Note: the PDK is modified. The flow below ran on IHP SG13G2 with a modified .lib file, in which the cells' delays, pin capacitances and power were randomly rescaled. The results are therefore not those of the original IHP SG13G2. The other PDK files (.lef, .gds, wire RC) are unchanged.

**src/rtl/float_mul_pipe.sv**
```systemverilog
// Three-stage pipelined floating-point multiplier (unpack, multiply, normalise/round/pack)
// with valid/ready handshake, overflow saturation, underflow flush and a tag passthrough.
module float_mul_pipe #(
    parameter int EXP_W = 8,
    parameter int MAN_W = 7,
    parameter int ROUND = 0,
    parameter int TAG_W = 6
) (
    input  logic                   clk,
    input  logic                   rst_n,
    input  logic                   in_valid,
    output logic                   in_ready,
    input  logic [EXP_W+MAN_W:0]   a,
    input  logic [EXP_W+MAN_W:0]   b,
    input  logic [TAG_W-1:0]       in_tag,
    output logic                   out_valid,
    input  logic                   out_ready,
    output logic [EXP_W+MAN_W:0]   out_y,
    output logic [TAG_W-1:0]       out_tag,
    output logic                   out_ovf,
    output logic                   out_uf
);
    localparam int W  = 1 + EXP_W + MAN_W;
    localparam int EW = EXP_W + 2;
    localparam int PW = 2 * MAN_W + 2;
    localparam logic [EW-1:0]        BIAS = EW'(2 ** (EXP_W - 1) - 1);
    localparam logic signed [EW-1:0] EONE = EW'(1);
    localparam logic signed [EW-1:0] EMAX = EW'(2 ** EXP_W - 1);
    localparam logic [MAN_W:0]       HALF = {1'b1, {MAN_W{1'b0}}};

    logic advance;

    logic                    s1_valid, s1_zero, s1_sign;
    logic signed [EW-1:0]    s1_exp;
    logic [MAN_W:0]          s1_man_a, s1_man_b;
    logic [TAG_W-1:0]        s1_tag;

    logic                    s2_valid, s2_zero, s2_sign;
    logic signed [EW-1:0]    s2_exp;
    logic [PW-1:0]           s2_prod;
    logic [TAG_W-1:0]        s2_tag;

    logic                    in_zero;
    logic signed [EW-1:0]    exp_sum;

    logic signed [EW-1:0]    e_norm, e_final;
    logic [MAN_W-1:0]        mant;
    logic [MAN_W:0]          rem, mant_rnd;
    logic                    round_up;
    logic [W-1:0]            y_next;
    logic                    ovf_next, uf_next;

    // A single global stall: every stage moves only when the output slot can drain.
    assign advance  = !out_valid || out_ready;
    assign in_ready = advance;

    always_comb begin
        in_zero = (a[W-2 -: EXP_W] == '0) || (b[W-2 -: EXP_W] == '0);
        exp_sum = {2'b00, a[W-2 -: EXP_W]} + {2'b00, b[W-2 -: EXP_W]} - BIAS;
    end

    always_ff @(posedge clk or negedge rst_n) begin
        if (!rst_n) begin
            s1_valid <= 1'b0;
            s1_zero  <= 1'b0;
            s1_sign  <= 1'b0;
            s1_exp   <= '0;
            s1_man_a <= '0;
            s1_man_b <= '0;
            s1_tag   <= '0;
        end else if (advance) begin
            s1_valid <= in_valid;
            if (in_valid) begin
                s1_zero  <= in_zero;
                s1_sign  <= a[W-1] ^ b[W-1];
                s1_exp   <= exp_sum;
                s1_man_a <= {1'b1, a[MAN_W-1:0]};
                s1_man_b <= {1'b1, b[MAN_W-1:0]};
                s1_tag   <= in_tag;
            end
        end
    end

    always_ff @(posedge clk or negedge rst_n) begin
        if (!rst_n) begin
            s2_valid <= 1'b0;
            s2_zero  <= 1'b0;
            s2_sign  <= 1'b0;
            s2_exp   <= '0;
            s2_prod  <= '0;
            s2_tag   <= '0;
        end else if (advance) begin
            s2_valid <= s1_valid;
            if (s1_valid) begin
                s2_zero  <= s1_zero;
                s2_sign  <= s1_sign;
                s2_exp   <= s1_exp;
                s2_prod  <= s1_man_a * s1_man_b;
                s2_tag   <= s1_tag;
            end
        end
    end

    // The product of two [1,2) significands lies in [1,4); a set top bit means one extra shift.
    always_comb begin
        if (s2_prod[PW-1]) begin
            e_norm = s2_exp + EONE;
            mant   = s2_prod[PW-2 -: MAN_W];
            rem    = s2_prod[MAN_W:0];
        end else begin
            e_norm = s2_exp;
            mant   = s2_prod[PW-3 -: MAN_W];
            rem    = {s2_prod[MAN_W-1:0], 1'b0};
        end
        round_up = (ROUND != 0) && ((rem > HALF) || ((rem == HALF) && mant[0]));
        mant_rnd = {1'b0, mant} + {{MAN_W{1'b0}}, round_up};
        e_final  = mant_rnd[MAN_W] ? e_norm + EONE : e_norm;

        y_next   = '0;
        ovf_next = 1'b0;
        uf_next  = 1'b0;
        if (s2_zero) begin
            y_next = '0;
        end else if (e_final > EMAX) begin
            y_next   = {s2_sign, {(W-1){1'b1}}};
            ovf_next = 1'b1;
        end else if (e_final < EONE) begin
            uf_next = 1'b1;
        end else begin
            y_next = {s2_sign, e_final[EXP_W-1:0], mant_rnd[MAN_W-1:0]};
        end
    end

    always_ff @(posedge clk or negedge rst_n) begin
        if (!rst_n) begin
            out_valid <= 1'b0;
            out_y     <= '0;
            out_tag   <= '0;
            out_ovf   <= 1'b0;
            out_uf    <= 1'b0;
        end else if (advance) begin
            out_valid <= s2_valid;
            if (s2_valid) begin
                out_y   <= y_next;
                out_tag <= s2_tag;
                out_ovf <= ovf_next;
                out_uf  <= uf_next;
            end
        end
    end
endmodule

```
**config.mk**
```make
export PLATFORM = ihp-sg13g2
export DESIGN_NAME = float_mul_pipe
export DESIGN_NICKNAME = d
export VERILOG_FILES = /design/src/rtl/float_mul_pipe.sv
export SDC_FILE = /design/constraint.sdc
export NUM_CORES = 1
export LEC_CHECK = 0
export ABC_AREA = 1
export BUFFER_PORTS_ARGS = -buffer_cell sg13g2_buf_2
export CORE_ASPECT_RATIO = 0.6
export CORE_MARGIN = 35
export CORE_UTILIZATION = 36
export DETAILED_ROUTE_END_ITERATION = 12
export LIB_FILES = /design/modified/sg13g2_stdcell_typ_1p20V_25C.lib
export SKIP_CTS_REPAIR_TIMING = 1
export SYNTH_ARGS = -nofsm -noshare
export SYNTH_HDL_FRONTEND = slang
export SYNTH_SLANG_ARGS = --single-unit
```
**constraint.sdc**
```tcl
create_clock -name clk -period 4.7 [get_ports clk]
set_input_delay 0.47 -clock clk [delete_from_list [all_inputs] [get_ports clk]]
set_output_delay 0.47 -clock clk [all_outputs]
set_load 0.02 [all_outputs]
```
**ihp-sg13g2_excerpts/config.mk**
```make
# Some lines of ihp-sg13g2/config.mk
# The design's config.mk overrides what is set with ?=.
export DONT_USE_CELLS += \
sg13g2_lgcp_1 \
sg13g2_sighold \
sg13g2_slgcp_1 \
sg13g2_dfrbp_2
export CORE_MARGIN ?= 17.5
export PLACE_DENSITY ?= 0.65
export MIN_ROUTING_LAYER    ?= Metal2
export MAX_ROUTING_LAYER    ?= Metal5
```
**ihp-sg13g2_excerpts/tech.lef**
```lef
# Some lines of ihp-sg13g2/lef/sg13g2_tech.lef
LAYER Metal1
  TYPE ROUTING ;
  DIRECTION HORIZONTAL ;
  PITCH 0.42 ;
  WIDTH 0.16 ;
END Metal1
LAYER Metal2
  TYPE ROUTING ;
  DIRECTION VERTICAL ;
  PITCH 0.48 ;
  WIDTH 0.20 ;
END Metal2
LAYER Metal3
  TYPE ROUTING ;
  DIRECTION HORIZONTAL ;
  PITCH 0.42 ;
  WIDTH 0.20 ;
END Metal3
LAYER Metal4
  TYPE ROUTING ;
  DIRECTION VERTICAL ;
  PITCH 0.48 ;
  WIDTH 0.20 ;
END Metal4
LAYER Metal5
  TYPE ROUTING ;
  DIRECTION HORIZONTAL ;
  PITCH 0.42 ;
  WIDTH 0.20 ;
END Metal5
# Some lines of ihp-sg13g2/lef/sg13g2_stdcell.lef
SITE CoreSite
  CLASS CORE ;
  SIZE 0.48 BY 3.78 ;
END CoreSite
```
**ihp-sg13g2_excerpts/setRC.tcl**
```tcl
# Some lines of ihp-sg13g2/setRC.tcl
# Resistance in kohm and capacitance in pF, per um of wire. Final timing uses extracted values instead.
set_layer_rc -layer Metal2 -resistance 2.53519E-03 -capacitance 1.69121E-04
set_layer_rc -layer Metal3 -resistance 1.54329E-03 -capacitance 1.82832E-04
set_layer_rc -layer Metal4 -resistance 6.31424E-04 -capacitance 1.66454E-04
set_layer_rc -layer Metal5 -resistance 6.84051E-04 -capacitance 8.57431E-05
set_wire_rc -signal -resistance 2.07259E-03 -capacitance 1.73072E-04
set_wire_rc -clock -resistance 2.48603E-03 -capacitance 1.44812E-04
```
**ihp-sg13g2_excerpts/modified/cells.lib**
```liberty
/* modified .lib: these are not the original PDK's values */
/* An excerpt, not the whole library; the values are the modified ones that the flow read. Cells:
   for some kinds of gate, the type with the most total area after synthesis of run 1. It also
   covers part of the worst setup path after synthesis of run 1. Delay tables are given for some
   arcs of that path, cut to the rows and columns near its slews and loads. Where several tables fit
   an arc's edges, the slowest sets its delay; tables that set no delay on this path are left out.
   Further tables are examples, with their first few index points only. Other cells, attributes and
   tables are omitted. */
/* /design/modified/sg13g2_stdcell_typ_1p20V_25C.lib (modified) */
library (sg13g2_stdcell_typ_1p20V_25C) {
  delay_model : table_lookup;
  capacitive_load_unit (1,pf);
  leakage_power_unit : "1pW";
  time_unit : "1ns";
  voltage_unit : "1V";
  input_threshold_pct_fall : 50;
  input_threshold_pct_rise : 50;
  nom_voltage : 1.2;
  output_threshold_pct_fall : 50;
  output_threshold_pct_rise : 50;
  slew_lower_threshold_pct_fall : 20;
  slew_lower_threshold_pct_rise : 20;
  slew_upper_threshold_pct_fall : 80;
  slew_upper_threshold_pct_rise : 80;
  power_lut_template (POWER_7x7ds1) {
    variable_1 : input_transition_time;
    variable_2 : total_output_net_capacitance;
  }
  lu_table_template (TIMING_DELAY_7x7ds1) {
    variable_1 : input_net_transition;
    variable_2 : total_output_net_capacitance;
  }
  power_lut_template (passive_POWER_7x1ds1) {
    variable_1 : input_transition_time;
  }
  cell (sg13g2_a21oi_1) {
    area : 9.072;
    cell_leakage_power : 43.5013;
    pin (Y) {
      direction : "output";
      function : "!((A1*A2)+B1)";
      max_capacitance : 0.3;
      timing () {
        related_pin : "B1";
        timing_sense : negative_unate;
        timing_type : combinational;
        when : "(A1 * !A2)";
        cell_rise (TIMING_DELAY_7x7ds1) {
          index_1 ("0.0186, 0.0966");
          index_2 ("0.001, 0.0234");
          values ( \
            "0.0500045, 0.201007", \
            "0.0807658, 0.240824" \
          );
        }
      }
    }
    pin (A1) {
      direction : "input";
      capacitance : 0.0036167;
    }
    pin (A2) {
      direction : "input";
      capacitance : 0.00365939;
    }
    pin (B1) {
      direction : "input";
      capacitance : 0.00345395;
    }
  }
  cell (sg13g2_and2_1) {
    area : 9.072;
    cell_leakage_power : 72.9333;
    pin (X) {
      direction : "output";
      function : "(A*B)";
      max_capacitance : 0.3;
    }
    pin (A) {
      direction : "input";
      capacitance : 0.00312735;
    }
    pin (B) {
      direction : "input";
      capacitance : 0.00311943;
    }
  }
  cell (sg13g2_and2_2) {
    area : 10.8864;
    pin (X) {
      direction : "output";
      function : "(A*B)";
      max_capacitance : 0.6;
      timing () {
        related_pin : "A";
        timing_sense : positive_unate;
        timing_type : combinational;
        cell_rise (TIMING_DELAY_7x7ds1) {
          index_1 ("0.0186, 0.0966, 0.174");
          index_2 ("0.001, 0.0468, 0.078");
          values ( \
            "0.127225, 0.247856, 0.31607", \
            "0.183585, 0.305521, 0.373733", \
            "0.223924, 0.34881, 0.417193" \
          );
        }
      }
    }
    pin (A) {
      direction : "input";
      capacitance : 0.00312253;
    }
    pin (B) {
      direction : "input";
      capacitance : 0.00314046;
    }
  }
  cell (sg13g2_buf_8) {
    area : 23.5872;
    cell_leakage_power : 290.93;
    pin (X) {
      direction : "output";
      function : "A";
      max_capacitance : 2.4;
      timing () {
        related_pin : "A";
        timing_sense : positive_unate;
        timing_type : combinational;
        cell_rise (TIMING_DELAY_7x7ds1) {
          index_1 ("0.0966, 0.174, 0.3294");
          index_2 ("0.001, 0.1872");
          values ( \
            "0.0899314, 0.160987", \
            "0.113545, 0.186486", \
            "0.14769, 0.224916" \
          );
        }
      }
    }
    pin (A) {
      direction : "input";
      capacitance : 0.012506;
    }
  }
  cell (sg13g2_dfrbpq_1) {
    area : 48.9888;
    cell_leakage_power : 275.679;
    pin (Q) {
      direction : "output";
      function : "IQ";
      max_capacitance : 0.3;
      timing () {
        related_pin : "CLK";
        timing_sense : non_unate;
        timing_type : rising_edge;
        cell_rise (TIMING_DELAY_7x7ds1) {
          index_1 ("0.0186, 0.0966");
          index_2 ("0.039, 0.0648");
          values ( \
            "0.397308, 0.505113", \
            "0.454701, 0.561969" \
          );
        }
      }
    }
    pin (CLK) {
      direction : "input";
      capacitance : 0.00354519;
      internal_power () {
        rise_power (passive_POWER_7x1ds1) {
          index_1 ("0.0186, 0.0966");
          values ( \
            "0.0101631, 0.00980766" \
          );
        }
      }
    }
    pin (D) {
      direction : "input";
      capacitance : 0.00181711;
    }
    pin (RESET_B) {
      direction : "input";
      capacitance : 0.00651092;
    }
    ff (IQ,IQN) {
      clear : "RESET_B'";
      clocked_on : "CLK";
      next_state : "D";
    }
  }
  cell (sg13g2_inv_1) {
    area : 5.4432;
    cell_leakage_power : 49.1425;
    pin (Y) {
      direction : "output";
      function : "!(A)";
      max_capacitance : 0.3;
      timing () {
        related_pin : "A";
        timing_sense : negative_unate;
        timing_type : combinational;
        cell_rise (TIMING_DELAY_7x7ds1) {
          index_1 ("0.0186, 0.0966, 0.174");
          index_2 ("0.001, 0.0234");
          values ( \
            "0.0178913, 0.0738603", \
            "0.0346551, 0.11082", \
            "0.0430296, 0.140096" \
          );
        }
      }
      internal_power () {
        related_pin : "A";
        rise_power (POWER_7x7ds1) {
          index_1 ("0.0186, 0.0966");
          index_2 ("0.001, 0.0234, 0.039");
          values ( \
            "0.00150319, 0.001933, 0.00192709", \
            "0.00150274, 0.00169374, 0.00176963" \
          );
        }
      }
    }
    pin (A) {
      direction : "input";
      capacitance : 0.00349829;
    }
  }
  cell (sg13g2_mux2_1) {
    area : 18.144;
    cell_leakage_power : 197.071;
    pin (X) {
      direction : "output";
      function : "(!S*A0)+(S*A1)";
      max_capacitance : 0.3;
      timing () {
        related_pin : "A0";
        timing_sense : positive_unate;
        timing_type : combinational;
        cell_rise (TIMING_DELAY_7x7ds1) {
          index_1 ("0.0186, 0.0966, 0.174");
          index_2 ("0.001, 0.0234");
          values ( \
            "0.0707639, 0.134018", \
            "0.102573, 0.166126", \
            "0.12422, 0.188572" \
          );
        }
      }
    }
    pin (A0) {
      direction : "input";
      capacitance : 0.00383716;
    }
    pin (A1) {
      direction : "input";
      capacitance : 0.00398076;
    }
    pin (S) {
      direction : "input";
      capacitance : 0.00696943;
    }
  }
  cell (sg13g2_nand2_1) {
    area : 7.2576;
    cell_leakage_power : 36.5605;
    pin (Y) {
      direction : "output";
      function : "!(A*B)";
      max_capacitance : 0.3;
      internal_power () {
        related_pin : "B";
        rise_power (POWER_7x7ds1) {
          index_1 ("0.0186, 0.0966, 0.174");
          index_2 ("0.001, 0.0234, 0.039");
          values ( \
            "0.00115089, 0.00123794, 0.00122338", \
            "0.00106088, 0.00115762, 0.00116069", \
            "0.00112952, 0.00112124, 0.00114313" \
          );
        }
      }
    }
    pin (A) {
      direction : "input";
      capacitance : 0.00357855;
    }
    pin (B) {
      direction : "input";
      capacitance : 0.00369287;
    }
  }
  cell (sg13g2_nand2b_1) {
    area : 9.072;
    pin (Y) {
      direction : "output";
      function : "!(!A_N*B)";
      max_capacitance : 0.3;
      timing () {
        related_pin : "A_N";
        timing_sense : positive_unate;
        timing_type : combinational;
        cell_rise (TIMING_DELAY_7x7ds1) {
          index_1 ("0.0966, 0.174, 0.3294");
          index_2 ("0.001, 0.0234, 0.039");
          values ( \
            "0.0777514, 0.137851, 0.177626", \
            "0.0968922, 0.157542, 0.197253", \
            "0.123863, 0.186551, 0.226182" \
          );
        }
      }
    }
    pin (A_N) {
      direction : "input";
      capacitance : 0.0027803;
    }
    pin (B) {
      direction : "input";
      capacitance : 0.00375146;
    }
  }
  cell (sg13g2_nor2_1) {
    area : 7.2576;
    cell_leakage_power : 53.9003;
    pin (Y) {
      direction : "output";
      function : "!(A+B)";
      max_capacitance : 0.3;
      timing () {
        related_pin : "A";
        timing_sense : negative_unate;
        timing_type : combinational;
        cell_rise (TIMING_DELAY_7x7ds1) {
          index_1 ("0.0186, 0.0966, 0.174");
          index_2 ("0.001, 0.0234, 0.039");
          values ( \
            "0.0511764, 0.210959, 0.320489", \
            "0.0800449, 0.248929, 0.358828", \
            "0.095731, 0.282059, 0.39336" \
          );
        }
      }
    }
    pin (A) {
      direction : "input";
      capacitance : 0.0040137;
    }
    pin (B) {
      direction : "input";
      capacitance : 0.00385316;
    }
  }
  cell (sg13g2_o21ai_1) {
    area : 9.072;
    cell_leakage_power : 51.9224;
    pin (Y) {
      direction : "output";
      function : "!((A1+A2)*B1)";
      max_capacitance : 0.3;
      timing () {
        related_pin : "A2";
        timing_sense : negative_unate;
        timing_type : combinational;
        cell_rise (TIMING_DELAY_7x7ds1) {
          index_1 ("0.0186, 0.0966");
          index_2 ("0.001, 0.0234, 0.039");
          values ( \
            "0.064917, 0.240164, 0.359347", \
            "0.0975661, 0.279711, 0.399285" \
          );
        }
      }
    }
    pin (A1) {
      direction : "input";
      capacitance : 0.00330412;
    }
    pin (A2) {
      direction : "input";
      capacitance : 0.00327379;
    }
    pin (B1) {
      direction : "input";
      capacitance : 0.00314544;
    }
  }
  cell (sg13g2_or2_1) {
    area : 9.072;
    cell_leakage_power : 59.7454;
    pin (X) {
      direction : "output";
      function : "(A+B)";
      max_capacitance : 0.3;
      timing () {
        related_pin : "A";
        timing_sense : positive_unate;
        timing_type : combinational;
        cell_rise (TIMING_DELAY_7x7ds1) {
          index_1 ("0.0186, 0.0966");
          index_2 ("0.001, 0.0234");
          values ( \
            "0.06764, 0.146809", \
            "0.112236, 0.192034" \
          );
        }
      }
    }
    pin (A) {
      direction : "input";
      capacitance : 0.00370312;
    }
    pin (B) {
      direction : "input";
      capacitance : 0.00344568;
    }
  }
  cell (sg13g2_xnor2_1) {
    area : 14.5152;
    cell_leakage_power : 155.814;
    pin (Y) {
      direction : "output";
      function : "!(A^B)";
      max_capacitance : 0.3;
      timing () {
        related_pin : "A";
        timing_sense : positive_unate;
        timing_type : combinational;
        when : "B";
        cell_rise (TIMING_DELAY_7x7ds1) {
          index_1 ("0.0186, 0.0966, 0.174");
          index_2 ("0.001, 0.0234");
          values ( \
            "0.082405, 0.15922", \
            "0.117418, 0.195346", \
            "0.141369, 0.220552" \
          );
        }
      }
    }
    pin (A) {
      direction : "input";
      capacitance : 0.00624019;
    }
    pin (B) {
      direction : "input";
      capacitance : 0.00564802;
    }
  }
}
```
Results with the modified .lib:
Word-level counts from Yosys, hierarchy flattened --
Cells that the tools add are included.
Word-level totals: flip-flop bits (word level) 95, input port bits 42, memories kept 0, bits in latches 0, bits in read-only memories 0, logic and storage cells 43, memory bits (writable) 0
Operators by class: bitwise operators 1, shifts and indexed selects 0, eq/ne operators 0, multiplexer cells 10, reductions and logical operators 8, multipliers 1, divide/modulo/power cells 0, add/sub/neg operators 3, order comparisons 2
Operators with widths (number):
- $mux W16 | 3
- $logic_not A8 Y1 | 2
- $mul A8 B8 Y16 | 1
- $add A10 B2 Y10 const B | 1
- $gt A10 B9 Y1 const B | 1
- $lt A10 B2 Y1 const B | 1
- $mux W10 | 1
- $sub A9 B7 Y10 const B | 1
- $add A8 B8 Y9 | 1
- $mux W7 | 1
- $reduce_and A2 Y1 | 3
- $mux W1 | 5
- $logic_or A1 B1 Y1 | 2
- $logic_not A1 Y1 | 1
- $xor A1 B1 Y1 | 1

Logic depth before layout (Yosys ltp) --
Gate-level depths: netlist of run 1.
depth after elaboration 6, depth in mapped cells 31, gate-level depth less buffers 30

Worst setup path before layout of run 1 --
Ideal clock, no wire load.
kind register to register, from register s1_man_a[7], to register s2_prod[13], setup time 0.176 ns, arrival 2.067 ns, buffers on the path 1, clock period less this slack 2.243 ns, cell stages (with the launch flop) 20, slack 2.457 ns, cells stage by stage dfrbpq_1 > buf_8 > nand2_2 > o21ai_1 > nand2b_1 > nand2_2 > inv_1 > nand2_2 > nand3_1 > and2_2 > xnor2_1 > xnor2_1 > nand2b_1 > nand2_1 > a21oi_1 > nand2_2 > nand2_2 > xnor2_1 > nand2_1 > nand2_1
Between the ends: word-level cells in the longest chain between the ends 1
RTL lines:
- start: declaration | RTL line 35 | logic [MAN_W:0] s1_man_a, s1_man_b;
- start signal: assignment | RTL line 77 | s1_man_a <= {1'b1, a[MAN_W-1:0]};
- $mul A8 B8 Y16 | RTL line 98 | s2_prod <= s1_man_a * s1_man_b;
- end signal: assignment | RTL line 98
- end: declaration | RTL line 40 | logic [PW-1:0] s2_prod;
No other way between the ends. A chain may end at the register's enable or synchronous reset.

Worst setup path after layout of run 1 --
from register s1_man_a[0], to register s2_prod[13]
Same word-level chain as after synthesis.

Use of the excerpt's cells after synthesis of run 1 --
Cells by type:
- dfrbpq_1 | number 87, area 4262.0 um^2
- nand2_1 | number 275, area 1995.8 um^2
- inv_1 | number 158, area 860.0 um^2
- xnor2_1 | number 43, area 624.2 um^2
- o21ai_1 | number 68, area 616.9 um^2
- mux2_1 | number 22, area 399.2 um^2
- buf_8 | number 10, area 235.9 um^2
- nand2b_1 | number 24, area 217.7 um^2
- a21oi_1 | number 17, area 154.2 um^2
- nor2_1 | number 14, area 101.6 um^2
- or2_1 | number 3, area 27.2 um^2
- and2_1 | number 2, area 18.1 um^2
- and2_2 | number 1, area 10.9 um^2
- types not in the excerpt (18) | number 285, area 2886.6 um^2
- total | number 1009, area 12410.4 um^2

Cell delays on the worst setup path before layout of run 1 --
Ideal clock, no wire load.
Start of the path: kind register to register, clock arrival at the launching flip-flop 0.0000 ns
Arc by arc:
- dfrbpq_1 | pins CLK->Q, edge in and out rise->rise, slew at the input 0.0000 ns, fanout 6, load capacitance 0.0425 pF, arc delay 0.3984 ns
- buf_8 | pins A->X, edge in and out rise->rise, slew at the input 0.2696 ns, fanout 10, load capacitance 0.0403 pF, arc delay 0.1505 ns
- nand2_2 | pins B->Y, edge in and out rise->fall, slew at the input 0.0424 ns, fanout 4, load capacitance 0.0169 pF, arc delay 0.0698 ns
- o21ai_1 | pins A2->Y, edge in and out fall->rise, slew at the input 0.0602 ns, fanout 2, load capacitance 0.0064 pF, arc delay 0.1258 ns
- nand2b_1 | pins A_N->Y, edge in and out rise->rise, slew at the input 0.1159 ns, fanout 2, load capacitance 0.0106 pF, arc delay 0.1084 ns
- nand2_2 | pins A->Y, edge in and out rise->fall, slew at the input 0.0524 ns, fanout 2, load capacitance 0.0070 pF, arc delay 0.0465 ns
- inv_1 | pins A->Y, edge in and out fall->rise, slew at the input 0.0357 ns, fanout 1, load capacitance 0.0074 pF, arc delay 0.0388 ns
- nand2_2 | pins B->Y, edge in and out rise->fall, slew at the input 0.0356 ns, fanout 3, load capacitance 0.0101 pF, arc delay 0.0538 ns
- nand3_1 | pins A->Y, edge in and out fall->rise, slew at the input 0.0417 ns, fanout 2, load capacitance 0.0070 pF, arc delay 0.0465 ns
- and2_2 | pins A->X, edge in and out rise->rise, slew at the input 0.0502 ns, fanout 2, load capacitance 0.0096 pF, arc delay 0.1728 ns
- xnor2_1 | pins B->Y, edge in and out rise->rise, slew at the input 0.0610 ns, fanout 2, load capacitance 0.0102 pF, arc delay 0.1342 ns
- xnor2_1 | pins A->Y, edge in and out rise->rise, slew at the input 0.1373 ns, fanout 2, load capacitance 0.0067 pF, arc delay 0.1501 ns
- nand2b_1 | pins A_N->Y, edge in and out rise->rise, slew at the input 0.1109 ns, fanout 2, load capacitance 0.0075 pF, arc delay 0.0987 ns
- nand2_1 | pins A->Y, edge in and out rise->fall, slew at the input 0.0477 ns, fanout 3, load capacitance 0.0097 pF, arc delay 0.0709 ns
- a21oi_1 | pins B1->Y, edge in and out fall->rise, slew at the input 0.0641 ns, fanout 1, load capacitance 0.0074 pF, arc delay 0.1125 ns
- nand2_2 | pins B->Y, edge in and out rise->fall, slew at the input 0.1057 ns, fanout 2, load capacitance 0.0136 pF, arc delay 0.0825 ns
- nand2_2 | pins A->Y, edge in and out fall->rise, slew at the input 0.0549 ns, fanout 1, load capacitance 0.0057 pF, arc delay 0.0336 ns
- xnor2_1 | pins B->Y, edge in and out rise->rise, slew at the input 0.0308 ns, fanout 1, load capacitance 0.0036 pF, arc delay 0.0915 ns
- nand2_1 | pins A->Y, edge in and out rise->fall, slew at the input 0.0708 ns, fanout 1, load capacitance 0.0035 pF, arc delay 0.0522 ns
- nand2_1 | pins A->Y, edge in and out fall->rise, slew at the input 0.0434 ns, fanout 1, load capacitance 0.0018 pF, arc delay 0.0291 ns
End of the path: arrival 2.0668 ns, required time 4.5241 ns, slack 2.4574 ns

Results with the modified .lib:
==> results of run 1 <==
-- worst max-delay path: cells and delay by family (launching register included) --
kind / cells / cell delay (ns)
buffers and inverters: 1 / 0.03
AND/OR/NAND/NOR: 16 / 1.32
flip-flops: 1 / 0.49
AO/OA/AOI/OAI: 2 / 0.43
XOR/XNOR: 2 / 0.26
-- power groups by stage --
stage | Sequential (mW) | Combinational (mW) | Clock, mW
floorplan | 1.42 | 1.62 | 0
global placement | 1.42 | 2.01 | 0
detailed placement | 1.42 | 2.06 | 0
CTS | 1.42 | 2.07 | 0.722
global route | 1.44 | 2.34 | 0.748
finish | 1.41 | 2.07 | 0.708
-- cells in the final DEF (no fill, tap or decap), types with 22 or more instances in the layout --
| cell | count |
|---|---|
| buf_1 | 46 |
| buf_2 | 76 |
| dfrbpq_1 | 87 |
| inv_1 | 158 |
| mux2_1 | 22 |
| nand2_1 | 275 |
| nand2_2 | 54 |
| nand2b_1 | 24 |
| nand3_1 | 128 |
| o21ai_1 | 68 |
| xnor2_1 | 43 |
-- layout make-up --
cell class | instances | area, um^2 | share of cell area, %
Multi-Input combinational cell | 717 | 6760 | 49.2
Sequential cell | 87 | 4260 | 31.0
Inverter | 171 | 958 | 6.96
Timing Repair Buffer | 113 | 942 | 6.85
Clock buffer | 26 | 831 | 6.04
-- cells by family (layout without fill, tap and decap cells) --
logic type / after synthesis / count (layout) / synth area share [%]
AO/OA/AOI/OAI: 103 / 103 / 8.14
XOR/XNOR: 59 / 59 / 6.90
buffers and inverters: 205 / 310 / 11.2
flip-flops: 87 / 87 / 34.3
multiplexers: 22 / 22 / 3.22
AND/OR/NAND/NOR: 533 / 533 / 36.2
-- sequential cells by signal (all words and copies together) (netlist names) --
name and cells:
out_y 16, s1_exp 10, s2_exp 10, s2_prod 9, s1_man_a 8, s1_man_b 7, out_tag 6, s1_tag 6
s2_tag 6, out_ovf 1, out_uf 1, out_valid 1, s1_sign 1, s1_valid 1, s1_zero 1, s2_sign 1
s2_valid 1, s2_zero 1
-- worst max-delay path by stage --
stage,to,slack [ns],cells after the start
floorplan,s2_prod[13]$_DFFE_PN0P_,2.46,19
global placement,s2_prod[13]$_DFFE_PN0P_,2.02,21
detailed placement,s2_prod[13]$_DFFE_PN0P_,2.02,26
CTS,s2_prod[13]$_DFFE_PN0P_,1.99,21
global route,s2_prod[14]$_DFFE_PN0P_,1.67,22
finish,s2_prod[13]$_DFFE_PN0P_,2.01,21
-- cells in the mapped netlist, types with 4 or more instances --
cell,count,share of area [%]
o21ai_1,68,5.0
nand2b_1,24,1.8
nor2_2,6,0.53
dfrbpq_1,87,34
nand2_2,54,4.7
nand2_1,275,16
nor4_1,4,0.35
mux2_1,22,3.2
buf_8,10,1.9
a21o_1,6,0.61
nor2_1,14,0.82
xor2_1,16,1.9
a21oi_1,17,1.2
inv_2,12,0.70
inv_1,158,6.9
nand3b_1,10,1.0
nand4_1,7,0.61
buf_1,21,1.2
xnor2_1,43,5.0
a21oi_2,9,1.1
nand3_1,128,9.4
-- layer usage --
layer / part of all wire (%) / track usage [%] / wire length, um / vias to the layer above
Metal1: - / - / - / 3415
Metal2: 43 / 8.74 / 10400 / 2704
Metal3: 56 / 10.0 / 13400 / 45
Metal4: 0.70 / 0 / 169 / 2
Metal5: 0.029 / 0 / 7 / -
==> results_dict.tcl, run 1 <==
set metrics [dict create \
    slowest_stage "dfrbpq_1" \
    coreArea_um2 33500 \
    clock_power_share_pct 16.9 \
    reg2reg_slack_ns 2.01 \
    fmax_mhz 371 \
    tap_cells 0 \
    cts_made_buffers 17 \
    relSlewSlack_pct 85.4 \
    p_sw_mw 1.93 \
    power.leakage_nw 865 \
    placed_area_um2 12900 \
    ir_worst_vdd_v 0.00731 \
    holdPathEnd "s1_tag[2]$_DFFE_PN0P_" \
    routabilityCongestion 0.513 \
    rr_endpoint "s2_prod[13]$_DFFE_PN0P_" \
    min_delay_path_depth 3 \
    grt_pass1_wl_um 37800 \
    drt_iter0_markers 208 \
    min_from "in_tag[2]" \
    via_per_inst 5.54 \
    status "complete, but fails checks" \
    worstSetupStartpoint "s1_man_a[0]$_DFFE_PN0P_" \
    required_ns 4.87 \
    die_w_um 310 \
    vias 6166 \
    min_period_over_period_pct 57.3 \
    power_density_nw_per_um2 304 \
    worstPathCellList "nand2_1, o21ai_1, xnor2_1, nand2_1, nand2_1, nand2_1, a21oi_1, nand3_1, nand2_1, nand3_1, nand2_2, inv_1, nand3_1, nand2_2, nand2_2, nand2_2, nand2_2, nand2_2, xnor2_1, nand2_1, nand2_1" \
    nets 1149 \
    cts_sinks 87 \
    cp_max_fo 8 \
    gr-total-overflow 0 \
    start_util_pct 37.0 \
    final_area_um2 13800 \
    final_cells 1114 \
    die_h_um 214 \
    ys_types 31 \
    drt_wl_total_um 24100 \
    fin_tns_setup_ns 0 \
    cts_tree "built" \
    fanout_violations 1 \
    critPathArrivalTime_ns 2.86 \
    drt_pass1_iterations 5 \
    dp_hpwl_um 20100 \
    rsz0062_at_grt "no" \
    r2r_start "s1_man_a[0]$_DFFE_PN0P_" \
    synth-seq-cells 87 \
    yosysSeqAreaShare_pct 34.3 \
    root_buffer "buf_8" \
    syn_to_final_growth_pct 10.8 \
    dp_slack_ns 2.02 \
    path_class "flop to flop" \
    drive_above_1_share_pct 16.2 \
    synth_flop_cell "dfrbpq_1" \
    crit_path_start_kind "flop" \
    hold_viol_final 0 \
    violations "fanout limit" \
    synthesis.nets 1051 \
    power_mw 4.19 \
    avgRoutedWirePerCell_um 21.6 \
    insertion_delay_ns 0.34 \
    ant_nets 0 \
    p_seq_share_pct 33.7 \
    power_switching_share_pct 46.1 \
    intPower_mw 2.25 \
    hold_path_class "input pin to flop" \
    max-cap-violations 0 \
    clock_path_buffers 2 \
    dieArea_um2 66200 \
    whs_ns 0.312 \
    htree_levels 4 \
    fin_skew_ns 0.00732 \
    grt_max_degree 17 \
    clk_pin_slew_ns 0.03 \
    min_period_ns 2.69 \
    crit_path_frequent_cell "nand2_1" \
    avgSynthCellArea_um2 12.3 \
    dp_cells 1088 \
    utilization_pct 41.1 \
    synth_area_um2 12400 \
    row_count 37 \
    io_pins 68 \
    setup_viol 0 \
    fillers 2150 \
    worst_slew_pin_slew_ns 0.365 \
    drc_errors 0 \
    p_comb_share_pct 49.3 \
    io_buffer_count 67 \
    setup_ws_ns 2.01 \
    cp-end-kind "flop" \
    slowest_delay_ns 0.49 \
    grt_pass1_vias 6505 \
    track_usage_pct 4.74 \
    r2r_cells 21 \
    antennaDiodeCount 0 \
    drv_slew 0 \
    synth_cells 1009 \
    yosysWarnings 1 \
    antenna_found_initial 0 \
]
No activity file was read; power rests on OpenSTA's default activity.
==> run 2, diff against run 1 <==
--- a/config.mk
+++ b/config.mk
@@ -5,7 +5,7 @@
 export SDC_FILE = /design/constraint.sdc
 export NUM_CORES = 1
 export LEC_CHECK = 0
-export ABC_AREA = 1
+export ABC_AREA = 0
 export BUFFER_PORTS_ARGS = -buffer_cell sg13g2_buf_2
 export CORE_ASPECT_RATIO = 0.6
 export CORE_MARGIN = 35
==> constraint.sdc (replaced) <==
create_clock -name clk -period 2.3 [get_ports clk]
set_input_delay 0.23 -clock clk [delete_from_list [all_inputs] [get_ports clk]]
set_output_delay 0.23 -clock clk [all_outputs]
set_load 0.02 [all_outputs]
Results with the modified .lib:
==> results_dict.tcl, run 2 <==
set metrics [dict create \
    required_ns 2.46 \
    row_count 36 \
    slowest_stage "and4_1" \
    htree_levels 4 \
    cts_made_buffers 17 \
    drc_errors 0 \
    synth_common_cells "96 x nand2_1, 87 x dfrbpq_1, 75 x o21ai_1" \
    worst_slew_pin_slew_ns 0.351 \
    drive_above_1_share_pct 16.1 \
    antennaDiodeCount 0 \
    reg2reg_slack_ns -0.72 \
    fillers 1927 \
    multiInputGateArea_um2 6940 \
    crit_path_start_kind "flop" \
    root_buffer "buf_8" \
    fanout_violations 1 \
    hold_path_class "input pin to flop" \
    syn_to_final_growth_pct 27.3 \
    synth_flop_cell "dfrbpq_1" \
    min_period_ns 3.02 \
    synth-seq-cells 87 \
    path_buf_inv 5 \
    regArea_um2 4280 \
    drt_iter0_markers 229 \
    io_pins 68 \
    cts_tree "built" \
    ant_nets 0 \
    r2r_cells 18 \
    max-cap-violations 0 \
    die_h_um 210 \
    drt_pass1_iterations 4 \
    routabilityCongestion 0.502 \
    synth_area_um2 11800 \
    vias 6311 \
    drv_slew 0 \
    antenna_found_initial 0 \
    synthesis.nets 833 \
    yosys-top-cells-area "dfrbpq_1 36%, xnor2_1 9.1%, mux2_1 8.1%" \
    min_period_over_period_pct 131 \
    nets 1154 \
    cp.depth 18 \
    drt_wl_total_um 26500 \
    grt_pass1_vias 6640 \
    fin_skew_ns 0.0101 \
    top_register "out_y" \
    worstPathCellList "buf_1, buf_2, nand2_2, xor2_1, buf_2, xor2_1, buf_1, o21ai_1, and4_1, a221oi_1, mux2_1, a221oi_1, buf_2, nor2_2, or3_1, a221oi_1, nand4_1, nand3b_1" \
    yosysWarnings 1 \
    dieArea_um2 63900 \
    io_buffer_count 67 \
    path_class "flop to flop" \
    ys_types 32 \
    rr_endpoint "s2_prod[12]$_DFFE_PN0P_" \
    cp-end-kind "flop" \
    crit_family "simple AND/OR/NAND/NOR gates" \
    fin_tns_setup_ns -4.90 \
    setup_ws_ns -0.722 \
    largest_reg_flops 16 \
    grt_max_degree 17 \
    cts_sinks 87 \
    final_common_cell "buf_1" \
    synth_largest_area_cell "dfrbpq_1" \
    synth_cells 791 \
    rsz0062_at_grt "yes" \
    track_usage_pct 5.28 \
    clock_path_buffers 2 \
    whs_ns 0.0814 \
    die_w_um 304 \
    hold_viol_final 0 \
    via_per_inst 5.61 \
    avgSynthCellArea_um2 14.9 \
    slowest_delay_ns 0.39 \
    yosysMostFrequentCell "nand2_1" \
    reg_top3 "out_y: 16 flops, s1_exp: 10 flops, s2_exp: 10 flops" \
    relSlewSlack_pct 86.0 \
    r2r_start "s1_man_a[2]$_DFFE_PN0P_" \
    insertion_delay_ns 0.35 \
    cp_max_fo 5 \
    setup_viol 9 \
    yosysSeqAreaShare_pct 36.1 \
    gr-total-overflow 0 \
    mostFrequentLayoutCells "237 x buf_1, 129 x buf_2, 93 x nand2_1" \
    fmax_mhz 331 \
    start_util_pct 37.2 \
    worstSetupEndpoint "s2_prod[12]$_DFFE_PN0P_" \
    yosysTopAreaCellShare_pct 36.1 \
    dp_hpwl_um 21800 \
    critPathArrivalTime_ns 3.18 \
    status "complete, but fails checks" \
    violations "fanout limit, setup timing" \
    worstSetupStartpoint "s1_man_a[2]$_DFFE_PN0P_" \
    avgRoutedWirePerCell_um 23.6 \
    grt_pass1_wl_um 40800 \
    clk_pin_slew_ns 0.03 \
    tap_cells 0 \
    coreArea_um2 31700 \
]
-- run 2: changes by cell type in the layout (fill, tap and decap cells not counted), moves of 37 or more --
cell     change
buf_1      +191
nand2_1    -182
inv_1      -137
nand3_1    -110
buf_2       +53
nand2_2     -47
a21oi_1     +37
-- run 2: through the flow --
stage / util, % / cell area, um^2 / instances / worst slack (ns)
2_1_floorplan: - / 11900 / 791 / -0.559
3_3_place_gp: 43.9 / 13900 / 1076 / -0.588
3_5_place_dp: 43.9 / 13900 / 1076 / -0.673
4_1_cts: 46.7 / 14800 / 1107 / -0.679
5_1_grt: 47.3 / 15000 / 1124 / -0.966
6_report: 47.3 / 15000 / 1124 / -0.722
-- run 2: kinds of logic (layout without fill, tap and decap cells) --
family	count (synthesis)	after routing	synth area share (%)
flip-flops	87	87	36.1
AND/OR/NAND/NOR	283	283	20.9
AO/OA/AOI/OAI	183	183	15.6
XOR/XNOR	110	110	13.5
buffers and inverters	75	408	5.72
multiplexers	53	53	8.15
-- run 2: per-layer routing --
layer / wire [um] / vias up / track usage [%] / part of all wire, %
Metal1: - / 3458 / - / -
Metal2: 12700 / 2786 / 11.0 / 48
Metal5: 0 / - / 0 / 0
Metal4: 277 / 0 / 0.0131 / 1.0
Metal3: 13500 / 67 / 10.1 / 51
-- run 2: layout make-up --
cell class,instances,share of cell area [%]
clock buffers,31,5.77
multi-input cells,629,46.2
inverters,21,0.761
flip-flops and latches,87,28.5
repair buffers,356,18.8
-- run 2: how the worst min path moves through the flow --
stage                                 from  slack (ns)                      end  depth (start not counted)
finish                                b[3]        0.08  s1_man_b[3]$_DFFE_PN0P_                          2
floorplan           s2_prod[7]$_DFFE_PN0P_        0.37   s2_prod[7]$_DFFE_PN0P_                          2
global route                          a[0]        0.04  s1_man_a[0]$_DFFE_PN0P_                          2
CTS                                   b[3]        0.06  s1_man_b[3]$_DFFE_PN0P_                          2
global placement    s2_prod[7]$_DFFE_PN0P_        0.39   s2_prod[7]$_DFFE_PN0P_                          2
detailed placement  s2_prod[7]$_DFFE_PN0P_        0.39   s2_prod[7]$_DFFE_PN0P_                          2
Power of run 2 is not shown: default switching activity piles up to over one toggle a cycle in this logic, so the estimate is an artifact.
==> run 3, diff against run 2 <==
==> constraint.sdc (replaced) <==
create_clock -name clk -period 3.4 [get_ports clk]
set_input_delay 0.34 -clock clk [delete_from_list [all_inputs] [get_ports clk]]
set_output_delay 0.34 -clock clk [all_outputs]
set_load 0.02 [all_outputs]
Results with the modified .lib:
==> results_dict.tcl, run 3 (synthesis results as in run 2) <==
set metrics [dict create \
    min_period_over_period_pct 95.4 \
    vias 5786 \
    htree_levels 4 \
    cp-end-kind "flop" \
    hold_viol_final 0 \
    drt_iter0_markers 218 \
    cts_made_buffers 17 \
    required_ns 3.56 \
    tap_cells 0 \
    nets 969 \
    grt_pass1_wl_um 37900 \
    antenna_found_initial 0 \
    utilization_pct 42.5 \
    drv_slew 0 \
    reg_top3 "out_y: 16 flops, s1_exp: 10 flops, s2_exp: 10 flops" \
    top_register "out_y" \
    path_class "flop to flop" \
    cp_max_fo 8 \
    antennaDiodeCount 0 \
    fin_tns_setup_ns 0 \
    dp_hpwl_um 19700 \
    die_w_um 304 \
    clk_pin_slew_ns 0.03 \
    setup_viol 0 \
    rsz0062_at_grt "yes" \
    relSlewSlack_pct 72.7 \
    via_per_inst 6.19 \
    cts_sinks 87 \
    critPathArrivalTime_ns 3.40 \
    syn_to_final_growth_pct 14.4 \
    ant_nets 0 \
    fmax_mhz 308 \
    die_h_um 210 \
    routabilityCongestion 0.501 \
    max-cap-violations 0 \
    clock_path_buffers 2 \
    r2r_cells 14 \
    cts_tree "built" \
    row_count 36 \
    crit_path_start_kind "flop" \
    dieArea_um2 63900 \
    coreArea_um2 31700 \
    min_delay_path_depth 2 \
    largest_reg_flops 16 \
    violations "fanout limit" \
    root_buffer "buf_8" \
    insertion_delay_ns 0.34 \
    final_area_um2 13500 \
    worst_slew_pin_slew_ns 0.685 \
    placed_area_um2 12500 \
    fanout_violations 1 \
    fin_skew_ns 0.0115 \
    start_util_pct 37.2 \
    drt_wl_total_um 24300 \
    status "complete, but fails checks" \
    hold_path_class "input pin to flop" \
    drt_pass1_iterations 4 \
    final_common_cell "nand2_1" \
    avgRoutedWirePerCell_um 26.1 \
    gr-total-overflow 0 \
    grt_pass1_vias 6024 \
    min_period_ns 3.24 \
    track_usage_pct 4.90 \
    io_pins 68 \
    mostFrequentLayoutCells "96 x nand2_1, 93 x buf_2, 87 x buf_1" \
    drive_above_1_share_pct 13.9 \
    io_buffer_count 67 \
    grt_max_degree 17 \
    drc_errors 0 \
]
==> run 3: routing by layer <==
layer	up-vias	wire, um	track usage, %
Metal1	3072	-	-
Metal2	2647	11200	9.94
Metal3	65	12800	9.65
Metal4	2	232	0
Metal5	-	23	0
==> run 3: area by class of cell <==
class,count,area [um^2]
multi-input cells,629,6880
flip-flops and latches,87,4280
clock buffers,26,831
fillers,1958,18200
repair buffers,171,1390
inverters,21,114
==> run 3: worst paths after layout <==
| check | endpoint | slack, ns | start |
|---|---|---|---|
| setup / recovery | s2_prod[12]$_DFFE_PN0P_ | 0.16 | s1_man_a[7]$_DFFE_PN0P_ |
| min in group asynchronous | out_y[0]$_DFFE_PN0P_ | 0.30 | rst_n |
| setup reg to reg | s2_prod[12]$_DFFE_PN0P_ | 0.16 | s1_man_a[7]$_DFFE_PN0P_ |
| max in group asynchronous | s1_man_b[2]$_DFFE_PN0P_ | 2.12 | rst_n |
| hold / removal | s1_man_a[6]$_DFFE_PN0P_ | 0.19 | a[6] |
| hold reg to reg | s2_prod[7]$_DFFE_PN0P_ | 0.40 | s2_prod[7]$_DFFE_PN0P_ |
==> run 3: worst max-delay path, stage by stage (launching register included) <==
cell	delay, ns
dfrbpq_1	0.42
buf_1	0.23
nand4_1	0.14
o21ai_1	0.13
xnor2_1	0.21
xor2_1	0.30
xnor2_1	0.18
buf_2	0.14
mux2_1	0.16
nor4_2	0.29
nor2_1	0.15
or3_1	0.26
a221oi_1	0.24
nor3_1	0.11
nand3b_1	0.10
==> run 3: metrics by stage <==
| step | hold slack [ns] | worst slack, ns | std cells |
|---|---|---|---|
| floorplan | 0.374 | 0.459 | 791 |
| global placement | 0.393 | 0.203 | 890 |
| detailed placement | 0.398 | 0.0892 | 890 |
| CTS | 0.157 | 0.0533 | 916 |
| global route | 0.154 | -0.0583 | 934 |
| finish | 0.192 | 0.157 | 934 |
Power of run 3 is left out for the same reason.
